## src/rtl/sigmoid_pool.sv

```systemverilog
// Streaming pooling stage behind the sigmoid pipeline. It groups consecutive valid samples
// into windows of 2^GROUP_LOG2 and emits the floor mean, the maximum and a wrapping window index.
module sigmoid_pool #(
    parameter int GROUP_LOG2 = 2
) (
    input  logic        clk,
    input  logic        rst_n,
    input  logic [15:0] i_y,
    input  logic        i_in_valid,
    output logic        o_out_valid,
    output logic [15:0] o_avg,
    output logic [15:0] o_max,
    output logic [7:0]  o_grp,
    output logic [50:0] number
);

    localparam int N  = 1 << GROUP_LOG2;
    localparam int AW = 16 + GROUP_LOG2;
    localparam logic [GROUP_LOG2-1:0] CNT_LAST = GROUP_LOG2'(N - 1);

    // Per-cell transistor costs (static CMOS): full adder, half adder, 2:1 mux, reset flop.
    localparam longint T_FA   = 28;
    localparam longint T_HA   = 14;
    localparam longint T_MUX2 = 12;
    localparam longint T_DFFR = 26;

    localparam longint N_FF   = longint'(AW + 16 + GROUP_LOG2 + 8 + 16 + 16 + 8 + 1);
    localparam longint N_FA   = longint'(AW + 16);
    localparam longint N_HA   = longint'(GROUP_LOG2 + 8);
    localparam longint N_MUX  = longint'(2 * AW + 3 * 16 + 2 * GROUP_LOG2 + 8 + 16 + 16 + 8);
    localparam longint NUM_T  = N_FF * T_DFFR + N_FA * T_FA + N_HA * T_HA + N_MUX * T_MUX2;

    logic [AW-1:0]         acc_q, acc_d, acc_sum;
    logic [15:0]           mx_q, mx_d, mx_cand;
    logic [GROUP_LOG2-1:0] cnt_q, cnt_d;
    logic [7:0]            grp_q, grp_d;
    logic [15:0]           avg_q, avg_d;
    logic [15:0]           max_q, max_d;
    logic [7:0]            ogrp_q, ogrp_d;
    logic                  valid_q, valid_d;
    logic                  first, close;

    assign acc_sum = acc_q + AW'(i_y);
    assign mx_cand = (i_y > mx_q) ? i_y : mx_q;
    assign first   = (cnt_q == '0);
    assign close   = i_in_valid && (cnt_q == CNT_LAST);

    // The first sample of a window loads acc/mx directly, so back-to-back windows lose no cycle.
    always_comb begin
        acc_d   = acc_q;
        mx_d    = mx_q;
        cnt_d   = cnt_q;
        grp_d   = grp_q;
        avg_d   = avg_q;
        max_d   = max_q;
        ogrp_d  = ogrp_q;
        valid_d = 1'b0;
        if (i_in_valid) begin
            acc_d = first ? AW'(i_y) : acc_sum;
            mx_d  = first ? i_y : mx_cand;
            cnt_d = close ? '0 : cnt_q + GROUP_LOG2'(1);
            if (close) begin
                avg_d   = acc_sum[AW-1:GROUP_LOG2];
                max_d   = mx_cand;
                ogrp_d  = grp_q;
                grp_d   = grp_q + 8'd1;
                valid_d = 1'b1;
            end
        end
    end

    always_ff @(posedge clk or negedge rst_n) begin
        if (!rst_n) begin
            acc_q   <= '0;
            mx_q    <= '0;
            cnt_q   <= '0;
            grp_q   <= '0;
            avg_q   <= '0;
            max_q   <= '0;
            ogrp_q  <= '0;
            valid_q <= 1'b0;
        end else begin
            acc_q   <= acc_d;
            mx_q    <= mx_d;
            cnt_q   <= cnt_d;
            grp_q   <= grp_d;
            avg_q   <= avg_d;
            max_q   <= max_d;
            ogrp_q  <= ogrp_d;
            valid_q <= valid_d;
        end
    end

    assign o_out_valid = valid_q;
    assign o_avg       = avg_q;
    assign o_max       = max_q;
    assign o_grp       = ogrp_q;
    assign number      = 51'(NUM_T);

endmodule

```

## config.mk

```make
export PLATFORM = asap7
export DESIGN_NAME = sigmoid_pool
export DESIGN_NICKNAME = d
export VERILOG_FILES = /design/src/rtl/sigmoid_pool.sv
export SDC_FILE = /design/constraint.sdc
export NUM_CORES = 1
export LEC_CHECK = 0
export ABC_CLOCK_PERIOD_IN_PS = 1530
export BUFFER_PORTS_ARGS = -buffer_cell BUFx3_ASAP7_75t_R
export CAP_MARGIN = 15
export CORE_MARGIN = 1
export CORE_UTILIZATION = 45
export CORNER = WC
export CTS_CLUSTER_SIZE = 12
export DETAILED_ROUTE_END_ITERATION = 8
export GPL_TIMING_DRIVEN = 0
export PLACE_DENSITY_LB_ADDON = 0.08
export SYNTH_ARGS = -nofsm -noshare
export SYNTH_HDL_FRONTEND = slang
export SYNTH_SLANG_ARGS = --single-unit
```

## constraint.sdc

```tcl
# times in ps, capacitances in fF
create_clock -name clk -period 1530 [get_ports clk]
set_input_delay 306 -clock clk [delete_from_list [all_inputs] [get_ports clk]]
set_output_delay 306 -clock clk [all_outputs]
set_load 0.5 [all_outputs]
```

==> results of run 1 <==
[worst max-delay path, delay by kind of cell]
family	cells	cell delay (ps)
fa+ha+maj	4	201
xor+xnor	1	54
simple gates	1	39
compound gates	4	175
buf+inv	3	114
[routing by layer]
layer / global-route usage / up-vias / wire, µm
M7: 0 / - / 0
M6: 0 / 0 / 0
M5: 0.0344 / 2 / 79
M4: 0.0194 / 86 / 123
M3: 0.168 / 337 / 818
M2: 0.195 / 3167 / 669
M1: - / 2213 / -
[flip-flops by register name, summed over array words and instances (netlist names)]
| signal | flops |
|---|---|
| acc_q | 18 |
| mx_q | 16 |
| o_avg | 16 |
| o_max | 16 |
| grp_q | 8 |
| o_grp | 8 |
| cnt_q | 2 |
| o_out_valid | 1 |
[where the power goes]
group	leakage [nW]	internal (mW)	switching [mW]
registers	217	0.0899	0.0202
logic	706	0.107	0.0807
clock network	36.5	0.0189	0.0172
total	959	0.216	0.118
[cell type report]
type,instances,area share
Sequential cell,85,0.328
Timing Repair Buffer,49,0.0486
Clock inverter,1,0.000892
Buffer,89,0.0701
Multi-Input combinational cell,356,0.408
Tie cell,136,0.0606
Clock buffer,15,0.0199
Tap cell,98,0.0291
Inverter,76,0.0339
[stage by stage]
stage               cells  setup WS [ps]
floorplan             742            639
CTS                   905            706
detailed placement    889            602
global route          905            688
global placement      887            608
finish                905            703
[cell families after synthesis]
group / count (synthesis) / synth area share
buffers and inverters: 165 / 0.124
AO/OA/AOI/OAI: 153 / 0.216
AND/OR/NAND/NOR: 142 / 0.155
flip-flops: 85 / 0.390
XOR/XNOR: 44 / 0.0854
adder cells (fa/ha/maj): 17 / 0.0288
other: 2 / 0.00106
[synth_stat cells, types with 2 or more instances]
cell type    number
AO22x1           11
INVx1            76
XNOR2x2          21
OAI21x1           5
AO31x2            3
AO221x1           5
NOR3x1            2
OA211x2          28
MAJx2            15
AND3x1           16
AO21x1           29
AND4x1            5
BUFx2            80
OR2x2            11
NAND2x1          52
AND2x2           33
AND5x1            2
OA21x2           36
AOI21x1          20
DFFASRHQNx1      85
BUFx3             3
NOR2x1            2
AO211x2           2
AO222x2           7
BUFx6f            3
XOR2x2           23
BUFx4f            3
FAx1              2
AO32x1            3
OR3x1            18
[how the worst max path moves through the flow]
stage / end / start / slack (ps)
2_1_floorplan: acc_q[13] / i_y[0] / 639
3_3_place_gp: acc_q[15] / i_y[0] / 608
3_5_place_dp: acc_q[15] / i_y[0] / 602
4_1_cts: acc_q[15] / i_y[0] / 706
5_1_grt: acc_q[15] / i_y[0] / 688
6_report: acc_q[13] / i_y[0] / 703
==> summary.md, run 1 <==
| Metric | Value |
|---|---|
| Outcome | complete, no violations |
| Sequential area share after synthesis | 0.390 |
| Top FF cell, synth | DFFASRHQNx1 |
| Yosys top cell area share | 0.390 |
| Multi-input gate area | 40.1 µm² |
| Most frequent cells in the layout | TIEHIx1, DFFASRHQNx1, BUFx2, INVx1, NAND2x1 |
| Post-layout util | 0.549 |
| Peak Freq | 1210 MHz |
| Worst EP arrival | 892 ps |
| RSZ-0062 raised after global routing | no |
| Clk sinks | 85 |
| Largest net degree at the start of global routing | 37 |
| Final cycle utilization of the critical path | 0.541 |
| Slew @ Worst Pin | 183 ps |
| All-layer global routing usage | 0.0851 |
| Area Overhead vs Synth | 18.8% |
| Hold-critical path endpoint | o_max[12] |
| Global-route wire length before repair | 2680 µm |
| Worst r2r dst | acc_q[13] |
| Port Buffer Count | 47 |
| RD Place Congestion | 0.555 |
| Drt initial violations | 139 |
| Avg Inst Size Synth | 0.136 µm² |
| Setup Buffers After CTS | 0 |
| Num rows | 49 |
| Post-route ant nets | 0 |
| Cells after Synth | 608 |
| Placed Area | 96.1 µm² |
| Total global routing overflow | 0 |
| Share of cells above drive strength 1 | 0.415 |
| Initial Util | 0.462 |
| Power per cell area | 3420 nW/µm² |
| FF-to-FF path depth | 13 |
| Crit-path max FO | 7 |
| Worst path cell trace | BUFx2 > AND2x2 > FAx1 > INVx1 > FAx1 > INVx1 > MAJx2 > AO21x1 > MAJx2 > OA211x2 > AO221x1 > XOR2x2 > OA21x2 |
| Critical Path Slowest Stage Cell | FAx1 |
| Critical path launch point type | primary input |
| Drt total wl | 1690 µm |
| DR WL/cell | 1.87 µm |
| Synth area leader | DFFASRHQNx1 |
| Tot Pwr | 0.335 mW |
| Final net count | 823 |
| WS Path Type | primary input to flop |
| TritonCTS clock tree | built |
| Die width | 15.5 µm |
| Ranking of synthesized cells by area | DFFASRHQNx1, BUFx2, NAND2x1 |
| Ant. Diodes | 0 |
| Die span in y | 15.5 µm |
| Core Area | 179 µm² |
| FF-to-FF Start | acc_q[0] |
| CTS buffer count | 9 |
| Period minus WS final | 827 ps |
| Most common cell after layout, fill and taps aside | TIEHIx1 |
| Max Cap Violations | 0 |
| Post-route setup TNS | 0 ps |
| YS warnings | 1 |
| DIE AREA | 242 µm² |
| Hold_sp | o_max[12] |
| Deepest clock path buffer count | 2 |
| Final Cell Area | 98.1 µm² |
| Final setup vio count | 0 |
| Root buf cell | BUFx4 |
| Worst-Skew Late Latency | 95 ps |
| Critical Path Sink Type | flop |
| Synth cell types | 37 |
| WHS | 82.8 ps |
| Worst stage delay on the critical path | 63 ps |
| IO Count | 111 |
| FF+latch count, synth | 85 |
| Reg2Reg Setup Slack | 846 ps |
| Pleak | 959 nW |
| Max-slew violations | 0 |
| DRT Pass-1 Iters | 4 |
| Via/cell ratio | 6.41 |
| Synth async-reset ratio | 1.00 |
| HPWL Detailed | 1290 µm |
| Cts repair resizes | 0 |
| DRC Markers | 0 |
| Hold Crit Depth | 1 |
| Clock slew at reported path FFs | 38 ps |
| Slew HR | 0.427 |
| Hold crit path type | flop to flop |
| Hold Fails Final Rpt | 0 |
| Mapped cell area | 82.6 µm² |
| Hold Buf Count CTS | 0 |
| Worst path required time | 1595 ps |
| DR vias | 5805 |
| Seq. cell area | 32.2 µm² |
| Fill count | 996 |
| Final worst clock skew | 6.13 ps |
| VDD IR max | 775 µV |
| H-Tree Level Count | 3 |
| Number of global-route vias before repair | 5436 |
Note: power is estimated with default switching activity, not from simulation.
==> inputs of run 2 (changes only) <==
- ABC_AREA: not set -> 1
- ABC_CLOCK_PERIOD_IN_PS: 1530 -> 766
- clock period: 1530 -> 766 ps (I/O delays scaled with it)
==> run 2 against run 1 <==
Effect of this change:
- sequential share of layout area shrank 3.3 points
- largest cell class unchanged
- design area is 11% higher
- first-iteration DRC count decreased by 36%
- final cell count up 11%
- die area is 11% higher
- setup slack got worse by 490 ps
- register-to-register slack got worse by 600 ps
- critical path type unchanged
- utilization down 0.66 points
==> summary.md, run 2 <==
| Metric | Value |
|---|---|
| WS Path Type | primary input to flop |
| Most common cell after layout, fill and taps aside | INVx1 |
| Port Buffer Count | 50 |
| Non-Filler Instances | 1004 |
| Largest net degree at the start of global routing | 39 |
| Most frequent cells in the layout | INVx1, TIEHIx1, DFFASRHQNx1, OAI21x1, BUFx2 |
| DR WL/cell | 1.84 µm |
| Drt initial violations | 89 |
| DR vias | 6232 |
| Die span in y | 16.4 µm |
| Final cycle utilization of the critical path | 0.717 |
| Period minus WS final | 549 ps |
| Mapped cell area | 93.2 µm² |
| Outcome | complete, no violations |
| Setup Buffers After CTS | 0 |
| Final net count | 916 |
| Share of cells above drive strength 1 | 0.329 |
| Ranking of synthesized cells by area | DFFASRHQNx1, OAI21x1, XOR2x2 |
| RD Place Congestion | 0.561 |
| Hold Buf Count CTS | 0 |
| Total global routing overflow | 0 |
| Switch share | 0.435 |
| Worst EP arrival | 616 ps |
| Avg Inst Size Synth | 0.133 µm² |
| Top FF cell, synth | DFFASRHQNx1 |
| Pleak | 1040 nW |
| DIE AREA | 269 µm² |
| Count leader, synth | INVx1 |
| Peak Freq | 1820 MHz |
| Cells after Synth | 698 |
| Clock power frac | 0.092 |
| Final Cell Area | 109 µm² |
| DRC Markers | 0 |
| Internal power | 0.406 mW |
| Core Area | 201 µm² |
| TritonCTS clock tree | built |
| Register bank with the most flops | acc_q |
| Initial Util | 0.464 |
| DR WL M4 | 133 µm |
| Slew @ Worst Pin | 148 ps |
| Yosys top cell area share | 0.346 |
| Wl on M2 | 779 µm |
| Crit-path max FO | 5 |
| Comb pwr share | 0.615 |
| Post-route setup TNS | 0 ps |
| Tot Pwr | 0.719 mW |
| FF+latch count, synth | 85 |
| H-Tree Level Count | 3 |
| CTS buffer count | 9 |
| Placed Area | 107 µm² |
| Area Overhead vs Synth | 17.1% |
| RSZ-0062 raised after global routing | no |
| Synth area leader | DFFASRHQNx1 |
| Root buf cell | BUFx4 |
| FF-to-FF Start | acc_q[0] |
| Post-route ant nets | 0 |
| Hold crit path type | primary input to async pin |
| Clock slew at reported path FFs | 44 ps |
| HPWL Detailed | 1500 µm |
| Hold Fails Final Rpt | 0 |
| Routed M3 length | 870 µm |
| Die width | 16.4 µm |
| All-layer global routing usage | 0.0861 |
| FF-to-FF path depth | 11 |
| Critical Path Sink Type | flop |
| Reg2Reg Setup Slack | 244 ps |
| Place WS | 115 ps |
| VDD IR max | 1910 µV |
| Deepest clock path buffer count | 2 |
| DP Cell Count | 988 |
| P_sw | 0.313 mW |
| Synth async-reset ratio | 1.00 |
| Part of the power in registers | 0.293 |
| Power per cell area | 6600 nW/µm² |
| Worst r2r dst | o_avg[5] |
| Setup ws final | 217 ps |
| Final worst clock skew | 7.45 ps |
| Critical path launch point type | primary input |
| Synth cell types | 37 |
| WHS | 62.8 ps |
| Post-layout util | 0.543 |
| Slew HR | 0.537 |
| YS warnings | 1 |
| Clk sinks | 85 |
| Number of global-route vias before repair | 5851 |
| Most frequent cells after synthesis | INVx1, DFFASRHQNx1, OAI21x1, BUFx2, NOR2x1 |
| Max reg flops | 18 |
| Global-route wire length before repair | 2950 µm |
| Sequential area share after synthesis | 0.346 |
| Cts repair resizes | 0 |
| Worst path required time | 833 ps |
| IO Count | 111 |
| Drt total wl | 1850 µm |
| Ant. Diodes | 0 |
| Max Cap Violations | 0 |
| Worst-Skew Late Latency | 97 ps |
| Max-slew violations | 0 |
| Via/cell ratio | 6.21 |
| Final setup vio count | 0 |
| DRT Pass-1 Iters | 4 |
| Num rows | 52 |
## run 2: cell type report
class | instances | area [µm²]
plain buffers | 79 | 6.55
clock buffers | 11 | 1.27
clock inverters | 5 | 0.714
fillers | 1077 | 91.9
inverters | 115 | 5.12
multi-input cells | 417 | 49.2
flip-flops and latches | 85 | 32.2
well taps | 104 | 3.03
tie cells | 136 | 5.95
repair buffers | 52 | 5.03
## run 2: logic make-up (layout without fill, tap and decap cells)
group                      Yosys count  count (layout)  synth area share
DFF                                 85              85             0.346
other                                2             136          0.000939
adders and majority gates            8               8            0.0128
and+or+nand+nor                    185             185             0.211
AOI/OAI and AO/OA                  176             176             0.221
buffers and inverters              194             262             0.125
xor gates and xnor gates            48              48            0.0826
## run 2: worst max path at each step
| stage | depth (start not counted) | end | from | slack (ps) |
|---|---|---|---|---|
| 2_1_floorplan | 12 | o_avg[5] | i_y[0] | 200 |
| 3_3_place_gp | 13 | acc_q[11] | i_y[0] | 116 |
| 3_5_place_dp | 13 | acc_q[11] | i_y[0] | 115 |
| 4_1_cts | 13 | o_avg[5] | i_y[0] | 222 |
| 5_1_grt | 13 | acc_q[11] | i_y[0] | 202 |
| 6_report | 13 | o_avg[5] | i_y[0] | 217 |
## run 2: routing by layer
layer | track usage | share of wire | vias up
M1 | - | - | 2389
M3 | 0.167 | 0.47 | 290
M4 | 0.0201 | 0.072 | 70
M6 | 0 | 0 | 0
M5 | 0.0262 | 0.036 | 0
M7 | 0 | 0 | -
M2 | 0.209 | 0.42 | 3483
## run 2: worst max-delay path, cell delays in order
cell and delay [ps]:
BUFx3 30, INVx1 38, NOR2x1 33, FAx1 48
INVx1 36, FAx1 53, INVx1 36, AOI21x1 39
INVx1 24, AOI21x1 27, XOR2x2 55, NOR2x1 17
AO21x1 25
## run 2: power by group through the flow
stage	Combinational (mW)	Sequential (mW)	Clock [mW]
floorplan	0.369	0.209	0
global placement	0.438	0.214	0
detailed placement	0.444	0.215	0
CTS	0.445	0.211	0.0678
global route	0.467	0.215	0.0708
finish	0.442	0.211	0.0662
==> inputs of run 3 (changes only) <==
- ABC_AREA: 1 -> 0
- ABC_CLOCK_PERIOD_IN_PS: 766 -> 500
- clock period: 766 -> 500 ps (I/O delays scaled with it)
==> run 3 against run 2 <==
Effect of this change:
- setup slack worse by 350 ps
- largest cell class unchanged
- count of clock-buffer cells in the layout is 1 higher
- clock skew is 0.77 ps lower
- combinational power is 51% higher
- critical path depth stayed put
- utilization is 3.6 points higher
- sequential power is 57% higher
- critical path type is now flop to flop
- the run now ends with negative setup slack unresolved
- first-iteration DRC count is 37% higher
- sequential cell count stayed put
- global-route usage is 0.33 points higher
- sequential share of layout area is 1.6 points higher
- largest power group unchanged
- die area is 10% lower
==> summary.md, run 3 (same netlist as run 1, synthesis figures left out) <==
| Metric | Value |
|---|---|
| Comb pwr share | 0.612 |
| Global-route wire length before repair | 2800 µm |
| RSZ-0062 raised after global routing | yes |
| WS Path Type | flop to flop |
| All-layer global routing usage | 0.0894 |
| Slew HR | 0.583 |
| Slew @ Worst Pin | 134 ps |
| IO Count | 111 |
| Most frequent cells in the layout | BUFx2, TIEHIx1, DFFASRHQNx1, INVx1, BUFx3 |
| DR WL/cell | 1.88 µm |
| Drt total wl | 1780 µm |
| Critical path launch point | acc_q[0] |
| Power per cell area | 10500 nW/µm² |
| Root buf cell | BUFx4 |
| HPWL Detailed | 1300 µm |
| P_sw | 0.384 mW |
| Final net count | 862 |
| Post-route setup TNS | -3527 ps |
| Outcome | finished with violations |
| Clk sinks | 85 |
| Crit-path max FO | 3 |
| Worst EP arrival | 696 ps |
| Tot Pwr | 1.09 mW |
| Clock power frac | 0.083 |
| Worst-Skew Late Latency | 94 ps |
| Hold crit path type | primary input to async pin |
| Max Cap Violations | 0 |
| Port Buffer Count | 47 |
| Deepest clock path buffer count | 2 |
| DIE AREA | 242 µm² |
| Failing checks | negative setup slack |
| Number of global-route vias before repair | 5622 |
| Internal power | 0.704 mW |
| Wl on M2 | 689 µm |
| Switch share | 0.352 |
| TritonCTS clock tree | built |
| Final cycle utilization of the critical path | 1.26 |
| Routed M3 length | 868 µm |
| Peak Freq | 1590 MHz |
| Via/cell ratio | 6.42 |
| Share of cells above drive strength 1 | 0.451 |
| Core Area | 179 µm² |
| Pleak | 1080 nW |
| H-Tree Level Count | 3 |
| Post-route ant nets | 0 |
| VDD IR max | 2690 µV |
| Drt initial violations | 122 |
| DRC Markers | 0 |
| Largest net degree at the start of global routing | 37 |
| CTS buffer count | 9 |
| Critical Path Sink Type | flop |
| Total global routing overflow | 0 |
| Num rows | 49 |
| DRT Pass-1 Iters | 4 |
| Final setup vio count | 56 |
| Period minus WS final | 631 ps |
| Final worst clock skew | 6.68 ps |
| Die width | 15.5 µm |
| Worst path required time | 566 ps |
| Hold Buf Count CTS | 0 |
| Area Overhead vs Synth | 25.2% |
| Most common cell after layout, fill and taps aside | BUFx2 |
| Register bank with the most flops | acc_q |
| Max reg flops | 18 |
| Critical path launch point type | flop |
| Max-slew violations | 0 |
| Clock slew at reported path FFs | 38 ps |
| DR WL M4 | 154 µm |
| DR vias | 6055 |
| Ant. Diodes | 0 |
| Initial Util | 0.462 |
| Die span in y | 15.5 µm |
| RD Place Congestion | 0.554 |
| Part of the power in registers | 0.305 |
| FF-to-FF Start | acc_q[0] |
| Hold Fails Final Rpt | 0 |
| Setup ws final | -131 ps |
-- run 3: power by group through the flow --
stage | combinational, mW | clock, mW | sequential, mW
floorplan | 0.483 | 0 | 0.333
global placement | 0.583 | 0 | 0.341
detailed placement | 0.589 | 0 | 0.343
CTS | 0.650 | 0.0928 | 0.332
global route | 0.698 | 0.0974 | 0.338
finish | 0.666 | 0.0906 | 0.332
-- run 3: what timing repair did --
action                                  CTS  global route
pin swaps                                27            23
gates resized for setup                  24            11
cloned                                    4             0
setup buffers                            29             8
endpoints found under the setup margin   53            64
-- run 3: final cells by class --
| cell class | count | area (µm²) |
|---|---|---|
| fillers | 1000 | 75.2 |
| multi-input cells | 356 | 40.6 |
| flip-flops and latches | 85 | 32.2 |
| repair buffers | 89 | 8.97 |
| plain buffers | 88 | 8.02 |
| tie cells | 136 | 5.95 |
| inverters | 76 | 3.32 |
| well taps | 98 | 2.86 |
| clock buffers | 12 | 1.27 |
| clock inverters | 3 | 0.248 |
-- run 3: metal layers --
metal	vias to the layer above	global-route usage	part of all wire
M7	-	0	0
M6	0	0	0
M5	0	0.0262	0.034
M4	78	0.0241	0.087
M3	363	0.177	0.49
M2	3324	0.210	0.39
M1	2290	-	-
-- run 3: path summary, 6_finish.rpt --
path / cells past startpoint / endpoint / slack [ps]
min reg2reg: 1 / o_max[11] / 83
max in group asynchronous: 2 / acc_q[2] / 393
max: 13 / acc_q[13] / -131
min in group clk: 2 / mx_q[0] / 34
max reg2reg: 13 / acc_q[13] / -131
min: 1 / acc_q[14] / 11
-- run 3: metrics by stage --
stage | utilization | std cells | setup WS (ps) | area (µm²) | hold slack [ps]
floorplan | - | 742 | -163 | 89.7 | 71.8
global placement | 0.541 | 887 | -193 | 96.7 | 83.4
detailed placement | 0.545 | 889 | -196 | 97.4 | 84.7
CTS | 0.573 | 936 | -130 | 102 | 8.53
global route | 0.579 | 943 | -150 | 103 | 3.40
finish | 0.579 | 943 | -131 | 103 | 11.0
-- run 3: critical path, cell delays in order (launching register included) --
cell	delay [ps]
DFFASRHQNx1	92
INVx1	23
AND2x4	32
FAx1	29
INVx1	31
FAx1	43
INVx1	31
MAJx2	48
AO21x1	36
MAJx2	46
OA211x2	53
AO221x1	50
XOR2x2	56
OA21x2	32
